This design was run with modified .lib files in place of the original ASAP7 PDK's. Gate delays, capacitances and power were changed (see the excerpt below), so these are not the results of the original ASAP7. The PDK's .lef, .gds and wire RC files are unchanged.

`src/rtl/led_pwm_pkg.sv`:
```
// Shared types, constants and duty clamp helpers for the LED fade sequencer.
package led_pwm_pkg;

    localparam int DUTY_W = 8;
    localparam int CHAN_N = 3;

    typedef enum logic [2:0] {
        ST_IDLE,
        ST_RAMP_UP,
        ST_HOLD_HIGH,
        ST_RAMP_DOWN,
        ST_HOLD_LOW
    } fade_state_e;

    // The sum is formed one bit wider so a near-255 duty cannot wrap before the clamp.
    function automatic logic [DUTY_W-1:0] clamp_up(input logic [DUTY_W-1:0] d,
                                                   input logic [DUTY_W-1:0] step,
                                                   input logic [DUTY_W-1:0] lim);
        logic [DUTY_W:0] sum;
        sum = {1'b0, d} + {1'b0, step};
        return (sum >= {1'b0, lim}) ? lim : sum[DUTY_W-1:0];
    endfunction

    function automatic logic [DUTY_W-1:0] clamp_down(input logic [DUTY_W-1:0] d,
                                                     input logic [DUTY_W-1:0] step);
        return (d > step) ? (d - step) : '0;
    endfunction

endpackage

```
`src/rtl/led_fade_if.sv`:
```
// Control/status bundle between the fade sequencer and its host.
interface led_fade_if;
    import led_pwm_pkg::*;

    logic              en;
    logic [CHAN_N-1:0] led;
    logic [DUTY_W-1:0] duty;
    logic [1:0]        chan;
    logic              busy;

    modport master (output en, input led, duty, chan, busy);
    modport slave  (input en, output led, duty, chan, busy);
endinterface

```
`src/rtl/pwm_core.sv`:
```
// PWM period counter with registered per-channel compare; only the active channel can light.
module pwm_core
    import led_pwm_pkg::*;
#(
    parameter int PWM_PERIOD = 100
) (
    input  logic              clk,
    input  logic              rst,
    input  logic              en,
    input  logic [1:0]        chan,
    input  logic [DUTY_W-1:0] duty,
    output logic [CHAN_N-1:0] led
);

    logic [DUTY_W-1:0] cnt_q, cnt_d;
    logic [CHAN_N-1:0] led_q, led_d;

    always_comb begin
        cnt_d = '0;
        if (en && (cnt_q != DUTY_W'(PWM_PERIOD - 1)))
            cnt_d = cnt_q + DUTY_W'(1);
        // Gating on en makes the LEDs go dark in the same cycle the FSM drops to idle.
        led_d = '0;
        for (int i = 0; i < CHAN_N; i++)
            led_d[i] = en && (chan == 2'(i)) && (cnt_q < duty);
    end

    always_ff @(posedge clk) begin
        if (rst) begin
            cnt_q <= '0;
            led_q <= '0;
        end else begin
            cnt_q <= cnt_d;
            led_q <= led_d;
        end
    end

    assign led = led_q;

endmodule

```
`src/rtl/led_fade_sequencer.sv`:
```
// Breathing-pattern sequencer: step prescaler, hold counter and duty FSM, round-robin over three LEDs.
//   state        | meaning
//   ST_IDLE      | pattern stopped, duty 0, channel 0
//   ST_RAMP_UP   | duty rises by STEP per tick, clamped at PWM_PERIOD
//   ST_HOLD_HIGH | full brightness for HOLD_STEPS ticks
//   ST_RAMP_DOWN | duty falls by STEP per tick, clamped at 0
//   ST_HOLD_LOW  | dark for HOLD_STEPS ticks, then next channel
module led_fade_sequencer
    import led_pwm_pkg::*;
#(
    parameter int CLK_DIV    = 1_000_000,
    parameter int PWM_PERIOD = 100,
    parameter int STEP       = 4,
    parameter int HOLD_STEPS = 25
) (
    input logic         clk,
    input logic         rst,
    led_fade_if.slave   bus
);

    localparam int PRE_W  = (CLK_DIV > 1) ? $clog2(CLK_DIV) : 1;
    localparam int HOLD_W = $clog2(HOLD_STEPS + 1);
    localparam logic [DUTY_W-1:0] DUTY_MAX = DUTY_W'(PWM_PERIOD);
    localparam logic [DUTY_W-1:0] DUTY_STEP = DUTY_W'(STEP);

    fade_state_e       state_q, state_d;
    logic [DUTY_W-1:0] duty_q, duty_d;
    logic [1:0]        chan_q, chan_d;
    logic              busy_q, busy_d;
    logic [PRE_W-1:0]  pre_q, pre_d;
    logic [HOLD_W-1:0] hold_q, hold_d, hold_inc;
    logic              tick;

    assign tick     = bus.en && (pre_q == PRE_W'(CLK_DIV - 1));
    assign hold_inc = hold_q + HOLD_W'(1);

    always_comb begin
        state_d = state_q;
        duty_d  = duty_q;
        chan_d  = chan_q;
        hold_d  = hold_q;
        pre_d   = (bus.en && !tick) ? pre_q + PRE_W'(1) : '0;

        if (!bus.en) begin
            state_d = ST_IDLE;
            duty_d  = '0;
            chan_d  = '0;
            hold_d  = '0;
        end else begin
            case (state_q)
                ST_IDLE: begin
                    duty_d  = '0;
                    hold_d  = '0;
                    state_d = ST_RAMP_UP;
                end
                ST_RAMP_UP: if (tick) begin
                    duty_d = clamp_up(duty_q, DUTY_STEP, DUTY_MAX);
                    if (duty_d == DUTY_MAX) begin
                        state_d = ST_HOLD_HIGH;
                        hold_d  = '0;
                    end
                end
                ST_HOLD_HIGH: if (tick) begin
                    hold_d = hold_inc;
                    if (hold_inc == HOLD_W'(HOLD_STEPS)) begin
                        state_d = ST_RAMP_DOWN;
                        hold_d  = '0;
                    end
                end
                ST_RAMP_DOWN: if (tick) begin
                    duty_d = clamp_down(duty_q, DUTY_STEP);
                    if (duty_d == '0) begin
                        state_d = ST_HOLD_LOW;
                        hold_d  = '0;
                    end
                end
                ST_HOLD_LOW: if (tick) begin
                    hold_d = hold_inc;
                    if (hold_inc == HOLD_W'(HOLD_STEPS)) begin
                        state_d = ST_RAMP_UP;
                        hold_d  = '0;
                        chan_d  = (chan_q == 2'd2) ? 2'd0 : chan_q + 2'd1;
                    end
                end
                default: state_d = ST_IDLE;
            endcase
        end
        busy_d = (state_d != ST_IDLE);
    end

    always_ff @(posedge clk) begin
        if (rst) begin
            state_q <= ST_IDLE;
            duty_q  <= '0;
            chan_q  <= '0;
            busy_q  <= 1'b0;
            pre_q   <= '0;
            hold_q  <= '0;
        end else begin
            state_q <= state_d;
            duty_q  <= duty_d;
            chan_q  <= chan_d;
            busy_q  <= busy_d;
            pre_q   <= pre_d;
            hold_q  <= hold_d;
        end
    end

    pwm_core #(.PWM_PERIOD(PWM_PERIOD)) u_pwm_core (
        .clk  (clk),
        .rst  (rst),
        .en   (bus.en),
        .chan (chan_q),
        .duty (duty_q),
        .led  (bus.led)
    );

    assign bus.duty = duty_q;
    assign bus.chan = chan_q;
    assign bus.busy = busy_q;

endmodule
```
`src/flat_wrapper.sv`:
```
// flat-port wrapper written by rule: the top's interface ports become plain ports
module led_fade_sequencer_flat import led_pwm_pkg::*;
#(
    parameter int CLK_DIV    = 1_000_000,
    parameter int PWM_PERIOD = 100,
    parameter int STEP       = 4,
    parameter int HOLD_STEPS = 25
)
  (clk, rst, bus_en, bus_led, bus_duty, bus_chan, bus_busy);
  led_fade_if bus_i ();
  input logic clk;
  input logic rst;
  input wire logic [$bits(bus_i.en)-1:0] bus_en;
  output wire logic [$bits(bus_i.led)-1:0] bus_led;
  output wire logic [$bits(bus_i.duty)-1:0] bus_duty;
  output wire logic [$bits(bus_i.chan)-1:0] bus_chan;
  output wire logic [$bits(bus_i.busy)-1:0] bus_busy;
  assign bus_i.en = bus_en;
  assign bus_led = bus_i.led;
  assign bus_duty = bus_i.duty;
  assign bus_chan = bus_i.chan;
  assign bus_busy = bus_i.busy;
  led_fade_sequencer #(.CLK_DIV(CLK_DIV), .PWM_PERIOD(PWM_PERIOD), .STEP(STEP), .HOLD_STEPS(HOLD_STEPS)) u_core (.clk(clk), .rst(rst), .bus(bus_i));
endmodule
```
`config.mk`:
```
export PLATFORM = asap7
export DESIGN_NAME = led_fade_sequencer_flat
export DESIGN_NICKNAME = d
export VERILOG_FILES = /design/src/rtl/led_pwm_pkg.sv /design/src/rtl/led_fade_if.sv /design/src/rtl/pwm_core.sv /design/src/rtl/led_fade_sequencer.sv /design/src/flat_wrapper.sv
export SDC_FILE = /design/constraint.sdc
export NUM_CORES = 1
export LEC_CHECK = 0
export BUFFER_PORTS_ARGS = -buffer_cell BUFx3_ASAP7_75t_R
export CORE_ASPECT_RATIO = 1.25
export CORE_MARGIN = 2
export CORE_UTILIZATION = 65
export CORNER = TC
export DETAILED_ROUTE_END_ITERATION = 6
export PLACE_DENSITY_LB_ADDON = 0.25
export SLEW_MARGIN = 0
export SYNTH_ARGS = -nofsm -noshare
export SYNTH_HDL_FRONTEND = slang
export SYNTH_SLANG_ARGS = --single-unit
export TC_NLDM_LIB_FILES = /design/modified/asap7sc7p5t_AO_RVT_TT_nldm_211120.lib /design/modified/asap7sc7p5t_INVBUF_RVT_TT_nldm_220122.lib /design/modified/asap7sc7p5t_OA_RVT_TT_nldm_211120.lib /design/modified/asap7sc7p5t_SIMPLE_RVT_TT_nldm_211120.lib /design/modified/asap7sc7p5t_SEQ_RVT_TT_nldm_220123.lib
export TNS_END_PERCENT = 100
```
`constraint.sdc`:
```
# times in ps, capacitances in fF
create_clock -name clk -period 490 [get_ports clk]
set_input_delay 73.5 -clock clk [delete_from_list [all_inputs] [get_ports clk]]
set_output_delay 73.5 -clock clk [all_outputs]
set_load 5 [all_outputs]
```
`asap7_excerpts/config.mk`:
```
# Some lines of asap7/config.mk
# The design's config.mk overrides what is set with ?=.
export DONT_USE_CELLS          = *x1p*_ASAP7* *xp*_ASAP7*
export DONT_USE_CELLS          += SDF* ICG*
export MIN_ROUTING_LAYER       ?= M2
export MIN_CLK_ROUTING_LAYER   ?= M4
export MAX_ROUTING_LAYER       ?= M7
```
`asap7_excerpts/tech.lef`:
```
# Some lines of asap7/lef/asap7_tech_1x_201209.lef
LAYER M1
  TYPE ROUTING ;
  DIRECTION VERTICAL ;
  PITCH 0.036 ;
  WIDTH 0.018 ;
END M1
LAYER M2
  TYPE ROUTING ;
  DIRECTION HORIZONTAL ;
  WIDTH 0.018 ;
  PITCH 0.045 0.036 ;
END M2
LAYER M3
  TYPE ROUTING ;
  DIRECTION VERTICAL ;
  PITCH 0.036 ;
  WIDTH 0.018 ;
END M3
LAYER M4
  TYPE ROUTING ;
  DIRECTION HORIZONTAL ;
  PITCH 0.048 ;
  WIDTH 0.024 ;
END M4
LAYER M5
  TYPE ROUTING ;
  DIRECTION VERTICAL ;
  PITCH 0.048 ;
  WIDTH 0.024 ;
END M5
LAYER M6
  TYPE ROUTING ;
  DIRECTION HORIZONTAL ;
  PITCH 0.064 ;
  WIDTH 0.032 ;
END M6
LAYER M7
  TYPE ROUTING ;
  DIRECTION VERTICAL ;
  PITCH 0.064 ;
  WIDTH 0.032 ;
  TYPE ROUTING ;
  DIRECTION VERTICAL ;
END M7
# Some lines of asap7/lef/asap7sc7p5t_28_R_1x_220121a.lef
SITE asap7sc7p5t
  CLASS CORE ;
  SIZE 0.054 BY 0.270 ;
END asap7sc7p5t
```
`asap7_excerpts/setRC.tcl`:
```
# Some lines of asap7/setRC.tcl
# kohm/um and fF/um, for estimates until the routed wires are extracted.
set_layer_rc -layer M2 -resistance 4.62311E-02 -capacitance 1.84542E-01
set_layer_rc -layer M3 -resistance 3.63251E-02 -capacitance 1.53955E-01
set_layer_rc -layer M4 -resistance 2.03083E-02 -capacitance 1.89434E-01
set_layer_rc -layer M5 -resistance 1.93005E-02 -capacitance 1.71593E-01
set_layer_rc -layer M6 -resistance 1.18619E-02 -capacitance 1.76146E-01
set_layer_rc -layer M7 -resistance 1.25311E-02 -capacitance 1.47030E-01
set_wire_rc -signal -resistance 3.23151E-02 -capacitance 1.73323E-01
set_wire_rc -clock -resistance 5.13971E-02 -capacitance 1.44549E-01
```
`asap7_excerpts/modified/cells.lib`:
```
/* modified .lib (not the original values) */
/* An excerpt, not the whole library; the values are the modified ones that the flow read. It holds,
   for a selection of cell families, the type with the most instances after synthesis (run 1). It
   also covers part of the worst setup path after synthesis (run 1). Delay tables are given for some
   arcs of that path, cut to the rows and columns near its slews and loads. Of an arc's conditions,
   only those that set its delay on the path are kept. The other tables are samples, cut to their
   first index points. Units and nominal conditions, the same in each file, are given once.
   Everything else is left out. */
/* /design/modified/asap7sc7p5t_AO_RVT_TT_nldm_211120.lib (modified) */
library (asap7sc7p5t_AO_RVT_TT_nldm_211120) {
  delay_model : table_lookup;
  capacitive_load_unit (1,ff);
  leakage_power_unit : "1pW";
  time_unit : "1ps";
  voltage_unit : "1V";
  input_threshold_pct_fall : 50;
  input_threshold_pct_rise : 50;
  nom_voltage : 0.7;
  output_threshold_pct_fall : 50;
  output_threshold_pct_rise : 50;
  slew_lower_threshold_pct_fall : 10;
  slew_lower_threshold_pct_rise : 10;
  slew_upper_threshold_pct_fall : 90;
  slew_upper_threshold_pct_rise : 90;
  lu_table_template (delay_template_7x7_x1) {
    variable_1 : input_net_transition;
    variable_2 : total_output_net_capacitance;
  }
  cell (AO21x1_ASAP7_75t_R) {
    area : 0.08748;
    leakage_power () {
      value : 202.626;
    }
    pin (Y) {
      direction : output;
      function : "(A1 * A2) + (B)";
      timing () {
        related_pin : "A1";
        timing_sense : positive_unate;
        timing_type : combinational;
        cell_rise (delay_template_7x7_x1) {
          index_1 ("5, 10");
          index_2 ("0.72, 1.44");
          values ( \
            "25.7476, 30.8012", \
            "27.4585, 32.5096" \
          );
        }
      }
    }
    pin (A1) {
      direction : input;
      capacitance : 0.556025;
    }
    pin (A2) {
      direction : input;
      capacitance : 0.57002;
    }
    pin (B) {
      direction : input;
      capacitance : 0.570737;
    }
  }
}
/* /design/modified/asap7sc7p5t_INVBUF_RVT_TT_nldm_220122.lib (modified) */
library (asap7sc7p5t_INVBUF_RVT_TT_nldm_211120) {
  lu_table_template (delay_template_7x7_x1) {
    variable_1 : input_net_transition;
    variable_2 : total_output_net_capacitance;
  }
  cell (BUFx2_ASAP7_75t_R) {
    area : 0.0729;
    leakage_power () {
      value : 129.605;
    }
    pin (Y) {
      direction : output;
      function : "A";
    }
    pin (A) {
      direction : input;
      capacitance : 0.544965;
    }
  }
  cell (BUFx6f_ASAP7_75t_R) {
    area : 0.1458;
    pin (Y) {
      direction : output;
      function : "A";
      timing () {
        related_pin : "A";
        timing_sense : positive_unate;
        timing_type : combinational;
        cell_fall (delay_template_7x7_x1) {
          index_1 ("5, 10, 20, 40");
          index_2 ("2.88, 5.76, 11.52, 23.04");
          values ( \
            "20.454, 23.3545, 28.2047, 36.8621", \
            "22.8147, 25.7177, 30.5776, 39.2484", \
            "27.4259, 30.2878, 35.1482, 43.7983", \
            "35.1831, 38.187, 43.2163, 51.9373" \
          );
        }
      }
    }
    pin (A) {
      direction : input;
      capacitance : 1.22693;
    }
  }
  cell (INVx1_ASAP7_75t_R) {
    area : 0.04374;
    leakage_power () {
      value : 63.9485;
    }
    pin (Y) {
      direction : output;
      function : "!A";
      timing () {
        related_pin : "A";
        timing_sense : negative_unate;
        timing_type : combinational;
        cell_rise (delay_template_7x7_x1) {
          index_1 ("5, 10, 20");
          index_2 ("0.72, 1.44, 2.88");
          values ( \
            "6.28551, 8.95554, 14.1737", \
            "7.91642, 10.5705, 15.7547", \
            "10.5498, 13.8944, 19.2598" \
          );
        }
      }
    }
    pin (A) {
      direction : input;
      capacitance : 0.694319;
    }
  }
}
/* /design/modified/asap7sc7p5t_OA_RVT_TT_nldm_211120.lib (modified) */
library (asap7sc7p5t_OA_RVT_TT_nldm_211120) {
  lu_table_template (delay_template_7x7_x1) {
    variable_1 : input_net_transition;
    variable_2 : total_output_net_capacitance;
  }
  cell (OA21x2_ASAP7_75t_R) {
    area : 0.10206;
    leakage_power () {
      value : 163.596;
    }
    pin (Y) {
      direction : output;
      function : "(A1 * B) + (A2 * B)";
      timing () {
        related_pin : "A1";
        timing_sense : positive_unate;
        timing_type : combinational;
        cell_rise (delay_template_7x7_x1) {
          index_1 ("5, 10");
          index_2 ("1.44, 2.88, 5.76");
          values ( \
            "18.09, 21.2529, 26.7426", \
            "19.3944, 22.5551, 28.0381" \
          );
        }
      }
    }
    pin (A1) {
      direction : input;
      capacitance : 0.571325;
    }
    pin (A2) {
      direction : input;
      capacitance : 0.602438;
    }
    pin (B) {
      direction : input;
      capacitance : 0.589834;
    }
  }
}
/* /design/modified/asap7sc7p5t_SIMPLE_RVT_TT_nldm_211120.lib (modified) */
library (asap7sc7p5t_SIMPLE_RVT_TT_nldm_211120) {
  lu_table_template (delay_template_7x7_x1) {
    variable_1 : input_net_transition;
    variable_2 : total_output_net_capacitance;
  }
  power_lut_template (power_template_7x7_x1) {
    variable_1 : input_transition_time;
    variable_2 : total_output_net_capacitance;
  }
  cell (AND2x2_ASAP7_75t_R) {
    area : 0.08748;
    pin (Y) {
      direction : output;
      function : "(A * B)";
      timing () {
        related_pin : "B";
        timing_sense : positive_unate;
        timing_type : combinational;
        cell_rise (delay_template_7x7_x1) {
          index_1 ("10, 20");
          index_2 ("1.44, 2.88");
          values ( \
            "18.3065, 21.4432", \
            "20.9584, 24.0719" \
          );
        }
      }
    }
    pin (A) {
      direction : input;
      capacitance : 0.584824;
    }
    pin (B) {
      direction : input;
      capacitance : 0.63685;
    }
  }
  cell (AND3x1_ASAP7_75t_R) {
    area : 0.08748;
    leakage_power () {
      value : 172.3;
    }
    pin (Y) {
      direction : output;
      function : "(A * B * C)";
      internal_power () {
        related_pin : "C";
        rise_power (power_template_7x7_x1) {
          index_1 ("5, 10");
          index_2 ("0.72, 1.44, 2.88");
          values ( \
            "0.107688, 0.112385, 0.117434", \
            "0.104147, 0.108629, 0.113708" \
          );
        }
      }
    }
    pin (A) {
      direction : input;
      capacitance : 0.713604;
    }
    pin (B) {
      direction : input;
      capacitance : 0.669148;
    }
    pin (C) {
      direction : input;
      capacitance : 0.668271;
    }
  }
  cell (NAND2x1_ASAP7_75t_R) {
    area : 0.08748;
    leakage_power () {
      value : 131.379;
    }
    pin (Y) {
      direction : output;
      function : "(!A) + (!B)";
      timing () {
        related_pin : "A";
        timing_sense : negative_unate;
        timing_type : combinational;
        cell_rise (delay_template_7x7_x1) {
          index_1 ("5, 10");
          index_2 ("0.72, 1.44, 2.88");
          values ( \
            "8.71676, 11.2067, 16.0632", \
            "10.1577, 12.7294, 17.5696" \
          );
        }
      }
      internal_power () {
        related_pin : "B";
        rise_power (power_template_7x7_x1) {
          index_1 ("5, 10");
          index_2 ("0.72, 1.44");
          values ( \
            "0.1842, 0.191528", \
            "0.176954, 0.182695" \
          );
        }
      }
    }
    pin (A) {
      direction : input;
      capacitance : 1.20802;
    }
    pin (B) {
      direction : input;
      capacitance : 1.2082;
    }
  }
  cell (NOR2x1_ASAP7_75t_R) {
    area : 0.08748;
    leakage_power () {
      value : 119.812;
    }
    pin (Y) {
      direction : output;
      function : "(!A * !B)";
      timing () {
        related_pin : "A";
        timing_sense : negative_unate;
        timing_type : combinational;
        cell_rise (delay_template_7x7_x1) {
          index_1 ("5, 10, 20");
          index_2 ("0.72, 1.44, 2.88");
          values ( \
            "12.06, 15.7057, 22.8878", \
            "14.0138, 17.6883, 24.9077", \
            "17.1159, 21.2047, 28.4629" \
          );
        }
      }
    }
    pin (A) {
      direction : input;
      capacitance : 1.30177;
    }
    pin (B) {
      direction : input;
      capacitance : 1.32233;
    }
  }
  cell (OR3x1_ASAP7_75t_R) {
    area : 0.08748;
    leakage_power () {
      value : 102.738;
    }
    pin (Y) {
      direction : output;
      function : "(A) + (B) + (C)";
    }
    pin (A) {
      direction : input;
      capacitance : 0.751216;
    }
    pin (B) {
      direction : input;
      capacitance : 0.702389;
    }
    pin (C) {
      direction : input;
      capacitance : 0.702752;
    }
  }
  cell (OR5x1_ASAP7_75t_R) {
    area : 0.11664;
    pin (Y) {
      direction : output;
      function : "(A) + (B) + (C) + (D) + (E)";
      timing () {
        related_pin : "A";
        timing_sense : positive_unate;
        timing_type : combinational;
        cell_fall (delay_template_7x7_x1) {
          index_1 ("40, 80");
          index_2 ("0.72, 1.44, 2.88");
          values ( \
            "38.3048, 42.022, 48.1725", \
            "45.966, 49.9122, 56.193" \
          );
        }
      }
    }
    pin (A) {
      direction : input;
      capacitance : 0.656159;
    }
    pin (B) {
      direction : input;
      capacitance : 0.596477;
    }
    pin (C) {
      direction : input;
      capacitance : 0.594368;
    }
    pin (D) {
      direction : input;
      capacitance : 0.595168;
    }
    pin (E) {
      direction : input;
      capacitance : 0.642549;
    }
  }
  cell (XOR2x2_ASAP7_75t_R) {
    area : 0.16038;
    leakage_power () {
      value : 311.084;
    }
    pin (Y) {
      direction : output;
      function : "(A * !B) + (!A * B)";
      timing () {
        related_pin : "B";
        timing_sense : negative_unate;
        timing_type : combinational;
        when : "A";
        cell_rise (delay_template_7x7_x1) {
          index_1 ("20, 40, 80");
          index_2 ("1.44, 2.88");
          values ( \
            "44.5325, 49.0048", \
            "51.4665, 56.0165", \
            "61.3619, 65.8317" \
          );
        }
      }
    }
    pin (A) {
      direction : input;
      capacitance : 1.04975;
    }
    pin (B) {
      direction : input;
      capacitance : 1.10812;
    }
  }
}
/* /design/modified/asap7sc7p5t_SEQ_RVT_TT_nldm_220123.lib (modified) */
library (asap7sc7p5t_SEQ_RVT_TT_nldm_220123) {
  lu_table_template (delay_template_7x7) {
    variable_1 : input_net_transition;
    variable_2 : total_output_net_capacitance;
  }
  power_lut_template (passive_power_template_7x1) {
    variable_1 : input_transition_time;
  }
  cell (DFFHQNx1_ASAP7_75t_R) {
    area : 0.2916;
    leakage_power () {
      value : 259.603;
    }
    pin (QN) {
      direction : output;
      function : "IQN";
      timing () {
        related_pin : "CLK";
        timing_sense : non_unate;
        timing_type : rising_edge;
        cell_fall (delay_template_7x7) {
          index_1 ("5, 10");
          index_2 ("1.44, 2.88, 5.76");
          values ( \
            "61.7675, 71.9128, 87.0729", \
            "63.8871, 74.0334, 89.194" \
          );
        }
      }
    }
    pin (CLK) {
      direction : input;
      capacitance : 0.531704;
      internal_power () {
        when : "(!D * !QN)";
        fall_power (passive_power_template_7x1) {
          index_1 ("5, 10, 20");
          values ( \
            "0.958308, 0.952576, 0.942725" \
          );
        }
      }
    }
    pin (D) {
      direction : input;
      capacitance : 0.625881;
    }
    ff (IQN,IQNN) {
      clocked_on : "CLK";
      next_state : "!D";
    }
  }
}
```
The following results are with the modified .lib, not the original.
== Cells and area after synthesis (run 1), for the excerpt's cell types ==
{| class="wikitable"
|+ Instances and area
! cell !! count !! area of all instances (um2)
|-
| DFFHQNx1 || 50 || 14.580
|-
| AND3x1 || 38 || 3.324
|-
| INVx1 || 34 || 1.487
|-
| NAND2x1 || 22 || 1.925
|-
| AO21x1 || 19 || 1.662
|-
| OR3x1 || 18 || 1.575
|-
| AND2x2 || 14 || 1.225
|-
| NOR2x1 || 12 || 1.050
|-
| OA21x2 || 11 || 1.123
|-
| BUFx2 || 7 || 0.510
|-
| XOR2x2 || 5 || 0.802
|-
| BUFx6f || 2 || 0.292
|-
| OR5x1 || 2 || 0.233
|-
| types not in the excerpt (27) || 87 || 10.089
|-
| total || 321 || 39.876
|}

== Cell delays on the worst setup path before layout (run 1) ==
No wires, ideal clock.

* Path kind: reg2reg
* Clock arrival at the launching flip-flop: 0.0 ps

{| class="wikitable"
|+ Arcs
! cell !! pins !! edges !! slew at the input (ps) !! fanout !! output load (fF) !! cell delay (ps) !! output arrival (ps)
|-
| DFFHQNx1 || CLK -> QN || rise -> fall || 0.0 || 5 || 4.15 || 76.5 || 76.5
|-
| OR5x1 || A -> Y || fall -> fall || 52.4 || 1 || 1.23 || 43.4 || 119.8
|-
| BUFx6f || A -> Y || fall -> fall || 17.3 || 8 || 6.86 || 30.0 || 149.8
|-
| OR4x1 || C -> Y || fall -> fall || 16.2 || 4 || 3.47 || 43.5 || 193.4
|-
| OR3x2 || C -> Y || fall -> fall || 28.0 || 6 || 4.65 || 40.8 || 234.1
|-
| OR3x1 || B -> Y || fall -> fall || 22.0 || 4 || 3.44 || 36.5 || 270.6
|-
| XOR2x2 || B -> Y || fall -> rise || 25.7 || 1 || 0.64 || 44.0 || 314.7
|-
| AND2x2 || B -> Y || rise -> rise || 12.0 || 1 || 0.63 || 17.1 || 331.7
|}

* Arrival: 331.7 ps
* Data required time: 471.0 ps
* Path slack: 139.3 ps

The following results are with the modified .lib, not the original.
==> results of run 1 <==
[power by group through the flow]
stage	clock network (uW)	logic (uW)	registers (uW)
finish	56.9	19.0	204
global route	60.9	19.8	205
CTS	57.4	19.0	204
detailed placement	0	19.0	213
global placement	0	18.8	213
floorplan	0	18.4	212
[cells in the mapped netlist (all sizes together)]
| master | instances | area (sq um) |
|---|---|---|
| AND2 | 16 | 1.52 |
| OR5 | 2 | 0.233 |
| OR3 | 19 | 1.68 |
| XOR2 | 5 | 0.802 |
| BUF | 15 | 1.36 |
| XNOR2 | 3 | 0.496 |
| OR2 | 11 | 0.962 |
| OAI21 | 8 | 0.933 |
| AO31 | 1 | 0.233 |
| AO222 | 1 | 0.175 |
| AO221 | 1 | 0.146 |
| AOI221 | 1 | 0.204 |
| OA22 | 1 | 0.146 |
| AOI21 | 4 | 0.467 |
| INV | 35 | 1.55 |
| AOI22 | 1 | 0.146 |
| AOI211 | 2 | 0.350 |
| OR4 | 12 | 1.24 |
| AO22 | 2 | 0.262 |
| AND5 | 4 | 0.467 |
| AO21 | 19 | 1.66 |
| DFFHQN | 50 | 14.6 |
| AND4 | 11 | 1.12 |
| AO32 | 2 | 0.233 |
| OA21 | 11 | 1.12 |
| NAND2 | 22 | 1.92 |
| AND3 | 39 | 3.43 |
| OA211 | 7 | 0.816 |
| OAI22 | 3 | 0.437 |
| NOR2 | 13 | 1.20 |
[metrics by stage]
step / setup slack [ps] / hold WS, ps / instance area [sq um] / utilization / cells
final: 112 / 8.15 / 42.4 / 0.733 / 393
after detailed placement: 127 / 73.5 / 41.8 / 0.723 / 385
after global placement: 133 / 73.9 / 41.8 / 0.723 / 385
after global routing: 99.1 / 4.81 / 42.4 / 0.733 / 393
after floorplan: 139 / 71.5 / 39.9 / - / 321
after CTS: 114 / 7.69 / 42.4 / 0.733 / 393
[cell type report]
cell class	instances	area [sq um]
Fill cell	316	15.4
Clock inverter	2	0.160
Sequential cell	50	14.6
Multi-Input combinational cell	221	22.4
Inverter	35	1.55
Timing Repair Buffer	17	1.49
Clock buffer	6	0.437
Tap cell	62	1.81
[cell families (layout without fill, tap and decap cells)]
kind of cell	after synthesis	count (layout)	synth area share
xor+xnor	8	8	0.0325
simple gates	149	149	0.345
flops	50	50	0.366
compound gates	64	64	0.184
buf+inv	50	60	0.0728
[registers in the layout, indices dropped and copies added, names as in the netlist]
register                 flops
u_core.u_pwm_core.cnt_q      8
u_core.bus.chan              2
u_core.hold_q                5
u_core.bus.duty              8
u_core.pre_q                20
u_core.u_pwm_core.led        3
u_core.bus.busy              1
u_core.state_q               3
[worst paths after layout]
path                      start                  to  slack [ps]  depth (start not counted)
max          u_core.bus.duty[3]         bus_duty[3]         112                          2
min                      bus_en     u_core.bus.busy           8                          2
max reg2reg     u_core.pre_q[0]  u_core.bus.duty[6]         113                          6
min reg2reg     u_core.pre_q[4]     u_core.pre_q[4]          72                          2
[layer usage]
layer / part of all wire / wire (um)
M2: 0.37 / 249
M3: 0.55 / 368
M4: 0.060 / 40
M5: 0.018 / 12
M6: 0 / 0
M7: 0 / 0
==> impl_metrics.toml, run 1 <==
[run_status]
status = "completed"

[routing]
wl_per_cell_um = 1.70
dr.pass1.iters = 6
via_count = 2765
wl_um = 670
drt-vias-per-instance = 7.04
drc_errors = 0
drt_iter0_drc = 68
ant_nets = 0

[placement]
portBuffers = 16
post-dp-hpwl_um = 512
gp_congestion = 0.575

[power]
peakVddDrop_mv = 1.40
p_leak_uw = 0.0504
intPower_uw = 225
power_uw = 280
power_frac_seq = 0.729
p_clk_frac = 0.203
p_sw_frac = 0.197
p_sw_uw = 55.1
combPwrFrac = 0.068
p_per_area_mw_per_mm2 = 6610

[final_layout]
final_common_cell = "DFFHQNx1"
diodes = 0
drive_gt1_frac = 0.257
final_cell_mix = "DFFHQNx1, AND3x1, INVx1"
syn2layout_area_growth_pct = 6.36
fin_nets = 333

[clock_tree]
clkLatencyLatePin_ps = 80
post_cts.repair.setup_buffers = 0
cts.clk_slew.worst_paths_ps = 64
htreeDepth = 2
ctsRootBufferMaster = "BUFx2"
clockBufferDepth = 2
cts_sinks = 50
hold_buffers = 0
cts_resized = 0
cts_tree = "done"
cts_buffers = 5

[floorplan]
num_io_pins = 17
rows = 31
die_w_um = 11.0
design.core.area_sq_um = 57.9
start_util = 0.689
die-height_um = 12.8
dieArea_sq_um = 140

[hold_path]
hp-class = "in -> reg"

[sta]
setup_viol = 0
worstMarginPinSlew_ps = 118
finalHoldViolations = 0
period_needed_ps = 378
rsz0062_at_grt = "false"
slew_violations = 0
fmax_mhz = 2640
skew_ps = 8.60
fin_crit_sh = 0.772
tns_ps = 0
relSlewSlack = 0.633

[synthesis]
yosys.cell_types.count = 40
synth_seq_cells = 50
syn_area_sq_um = 39.9
avgSynthCellArea_sq_um = 0.124
ys_seq_area_frac = 0.366
ys_warn_count = 1
netlist_instances = 321
synth.net_count = 324

[grt]
grt-ovfl-total = 0
grt-busiest-layer = "M3"
grt_max_degree = 20
gr-usage-m4 = 0.0127
grt_first_pass_wirelength_mm = 1.12
track_usage = 0.0586
use_m3 = 0.134
use_m2 = 0.118
grt_pass1_vias = 2601

[setup_path]
crit_type = "reg -> out"
path_delay_family = "flip-flops"
start_kind = "flip-flop"
worstPathCellList = "INVx1 -> BUFx3"
required_ps = 417
cp.arrival_ps = 305
cp_num_buf_inv = 2
crit_fanout = 11
cp_slowest_cell = "DFFHQNx1"
end_kind = "output port"
slowest_delay_ps = 125

[job]
drv_cap = 0
No activity file was read; power rests on OpenSTA's default activity.
==> run 2: changes to the inputs <==
--- a/config.mk
+++ b/config.mk
@@ -5,10 +5,11 @@
 export SDC_FILE = /design/constraint.sdc
 export NUM_CORES = 1
 export LEC_CHECK = 0
+export ABC_AREA = 1
 export BUFFER_PORTS_ARGS = -buffer_cell BUFx3_ASAP7_75t_R
 export CORE_ASPECT_RATIO = 1.25
 export CORE_MARGIN = 2
-export CORE_UTILIZATION = 65
+export CORE_UTILIZATION = 61
 export CORNER = TC
 export DETAILED_ROUTE_END_ITERATION = 6
 export PLACE_DENSITY_LB_ADDON = 0.25
==> constraint.sdc (replaced) <==
# times in ps, capacitances in fF
create_clock -name clk -period 390 [get_ports clk]
set_input_delay 58.5 -clock clk [delete_from_list [all_inputs] [get_ports clk]]
set_output_delay 58.5 -clock clk [all_outputs]
set_load 5 [all_outputs]
The following results are with the modified .lib, not the original.
==> run 2 against run 1 <==
Synthesized cell count increased by 25%; power increased by 27%; register-to-register slack got worse by 54 ps; die area increased by 15%.
==> impl_metrics.toml, run 2 <==
[synthesis]
yosysMostFrequentCell = "INVx1"
synth_seq_cells = 50
synth.net_count = 404
ys.flop_type = "DFFHQNx1"
synth_common_cells = "INVx1, DFFHQNx1, AND2x2"
syn_area_sq_um = 45.8
yosys.cell_types.count = 37
async_reset_ff_frac = 0
synth_top_area_cell = "DFFHQNx1"
ys_seq_area_frac = 0.318
netlist_instances = 401
ys_warn_count = 1
avgSynthCellArea_sq_um = 0.114
synthTopCellsByArea = "DFFHQNx1, OAI21x1, INVx1, AND2x2, AND3x1"
netlist.area_leader.share = 0.318

[sta]
fmax_mhz = 3030
worstMarginPinSlew_ps = 115
finalHoldViolations = 0
tns_ps = 0
slew_violations = 0
rsz0062_at_grt = "false"
relSlewSlack = 0.642
fin_crit_sh = 0.847
period_needed_ps = 330
setup_viol = 0
skew_ps = 8.74

[setup_path]
crit_fanout = 11
crit_type = "reg -> reg"
ff2ff_path_depth = 9
end_kind = "flip-flop"
required_ps = 456
cp.arrival_ps = 396
start_kind = "flip-flop"

[grt]
use_m2 = 0.121
grt_max_degree = 20
grt_pass1_vias = 2901
grt_first_pass_wirelength_mm = 1.25
grt-busiest-layer = "M3"
use_m3 = 0.123
grt-ovfl-total = 0
gr-usage-m4 = 0.0120
track_usage = 0.0556

[job]
drv_cap = 0

[floorplan]
die-height_um = 13.7
dieArea_sq_um = 161
rows = 35
design.core.area_sq_um = 72.5
start_util = 0.632
num_io_pins = 17
die_w_um = 11.8

[clock_tree]
htreeDepth = 2
cts.clk_slew.worst_paths_ps = 65
cts_buffers = 5
post_cts.repair.setup_buffers = 0
clockBufferDepth = 2
cts_tree = "done"
cts_resized = 0
hold_buffers = 0
clkLatencyLatePin_ps = 79
cts_sinks = 50
ctsRootBufferMaster = "BUFx2"

[routing]
drt_iter0_drc = 82
drt-vias-per-instance = 6.26
dr.pass1.iters = 4
wl_per_cell_um = 1.47
via_count = 3050
ant_nets = 0
drc_errors = 0
wl_um = 717

[final_layout]
regMostFlops = "u_core.pre_q"
fin_nets = 420
fin_cells = 487
final_common_cell = "INVx1"
syn2layout_area_growth_pct = 6.81
diodes = 0
largest_reg_flops = 20
fin_area_sq_um = 48.9
final_cell_mix = "INVx1, DFFHQNx1, AND2x2"
drive_gt1_frac = 0.305

[power]
p_per_area_mw_per_mm2 = 7250
peakVddDrop_mv = 1.91
p_leak_uw = 0.0620

[placement]
dp_cells = 480
post-dp-hpwl_um = 576
portBuffers = 16
placedInstanceArea_sq_um = 48.4
gp_congestion = 0.579

[hold_path]
min_path_cells = 4
hp-class = "in -> reg"

[run_status]
status = "completed"
## run 2: changes by cell type in the layout (fill, tap and decap cells not counted), sizes merged, moves of 5 or more
cell,delta
INV,+54
OAI21,+29
AND2,+28
NAND2,+17
OR2,-9
AO21,-6
OR4,-6
NOR2,-5
## run 2: worst max-delay path, cell delays in order, from the launching register on
cell      delay [ps]
DFFHQNx1         104
NOR2x2            37
AND2x4            28
AND3x2            18
NAND2x2           24
NAND2x2           14
NAND2x2           25
INVx1             19
AO21x1            38
INVx1              9
## run 2: layout make-up
class / count / area, sq um
fillers: 429 / 23.5
flip-flops and latches: 50 / 14.6
clock inverters: 2 / 0.175
repair buffers: 17 / 1.49
multi-input cells: 254 / 26.2
inverters: 89 / 4.10
well taps: 70 / 2.04
clock buffers: 5 / 0.365
## run 2: cell families (layout without fill, tap and decap cells)
kind of cell | Yosys count | in the layout | share of synthesized area
buffers and inverters | 97 | 113 | 0.110
XOR/XNOR | 12 | 12 | 0.0420
AND/OR/NAND/NOR | 170 | 170 | 0.355
flip-flops | 50 | 50 | 0.318
AO/OA/AOI/OAI | 68 | 68 | 0.163
adder cells (fa/ha/maj) | 4 | 4 | 0.0118
## run 2: final timing paths
check	start	slack, ps	end
setup / recovery	u_core.pre_q[0]	60	u_core.bus.duty[7]
hold / removal	rst	9	u_core.bus.duty[7]
setup reg to reg	u_core.pre_q[0]	60	u_core.bus.duty[7]
hold reg to reg	u_core.pre_q[11]	74	u_core.pre_q[11]
## run 2: routing by layer
layer  wire length [um]  share of wire  vias up
M7                    0              0        -
M6                    0              0        0
M5                    7         0.0098        0
M4                   37          0.052       13
M3                  388           0.54      104
M2                  283           0.39     1626
M1                    -              -     1307
## run 2: per-stage QoR
stage	power [uW]	setup slack [ps]	hold slack, ps	utilization
floorplan	293	91.0	74.3	-
global route	362	45.7	4.10	0.675
CTS	356	61.6	6.87	0.675
global placement	295	74.0	76.8	0.668
detailed placement	296	67.9	77.5	0.668
finish	355	59.6	9.21	0.675
## run 2: where the power goes
part           internal [uW]  total [uW]  switching (uW)
registers                254         257            2.64
logic                   12.1        27.4            15.3
clock network           16.5        70.4            53.9
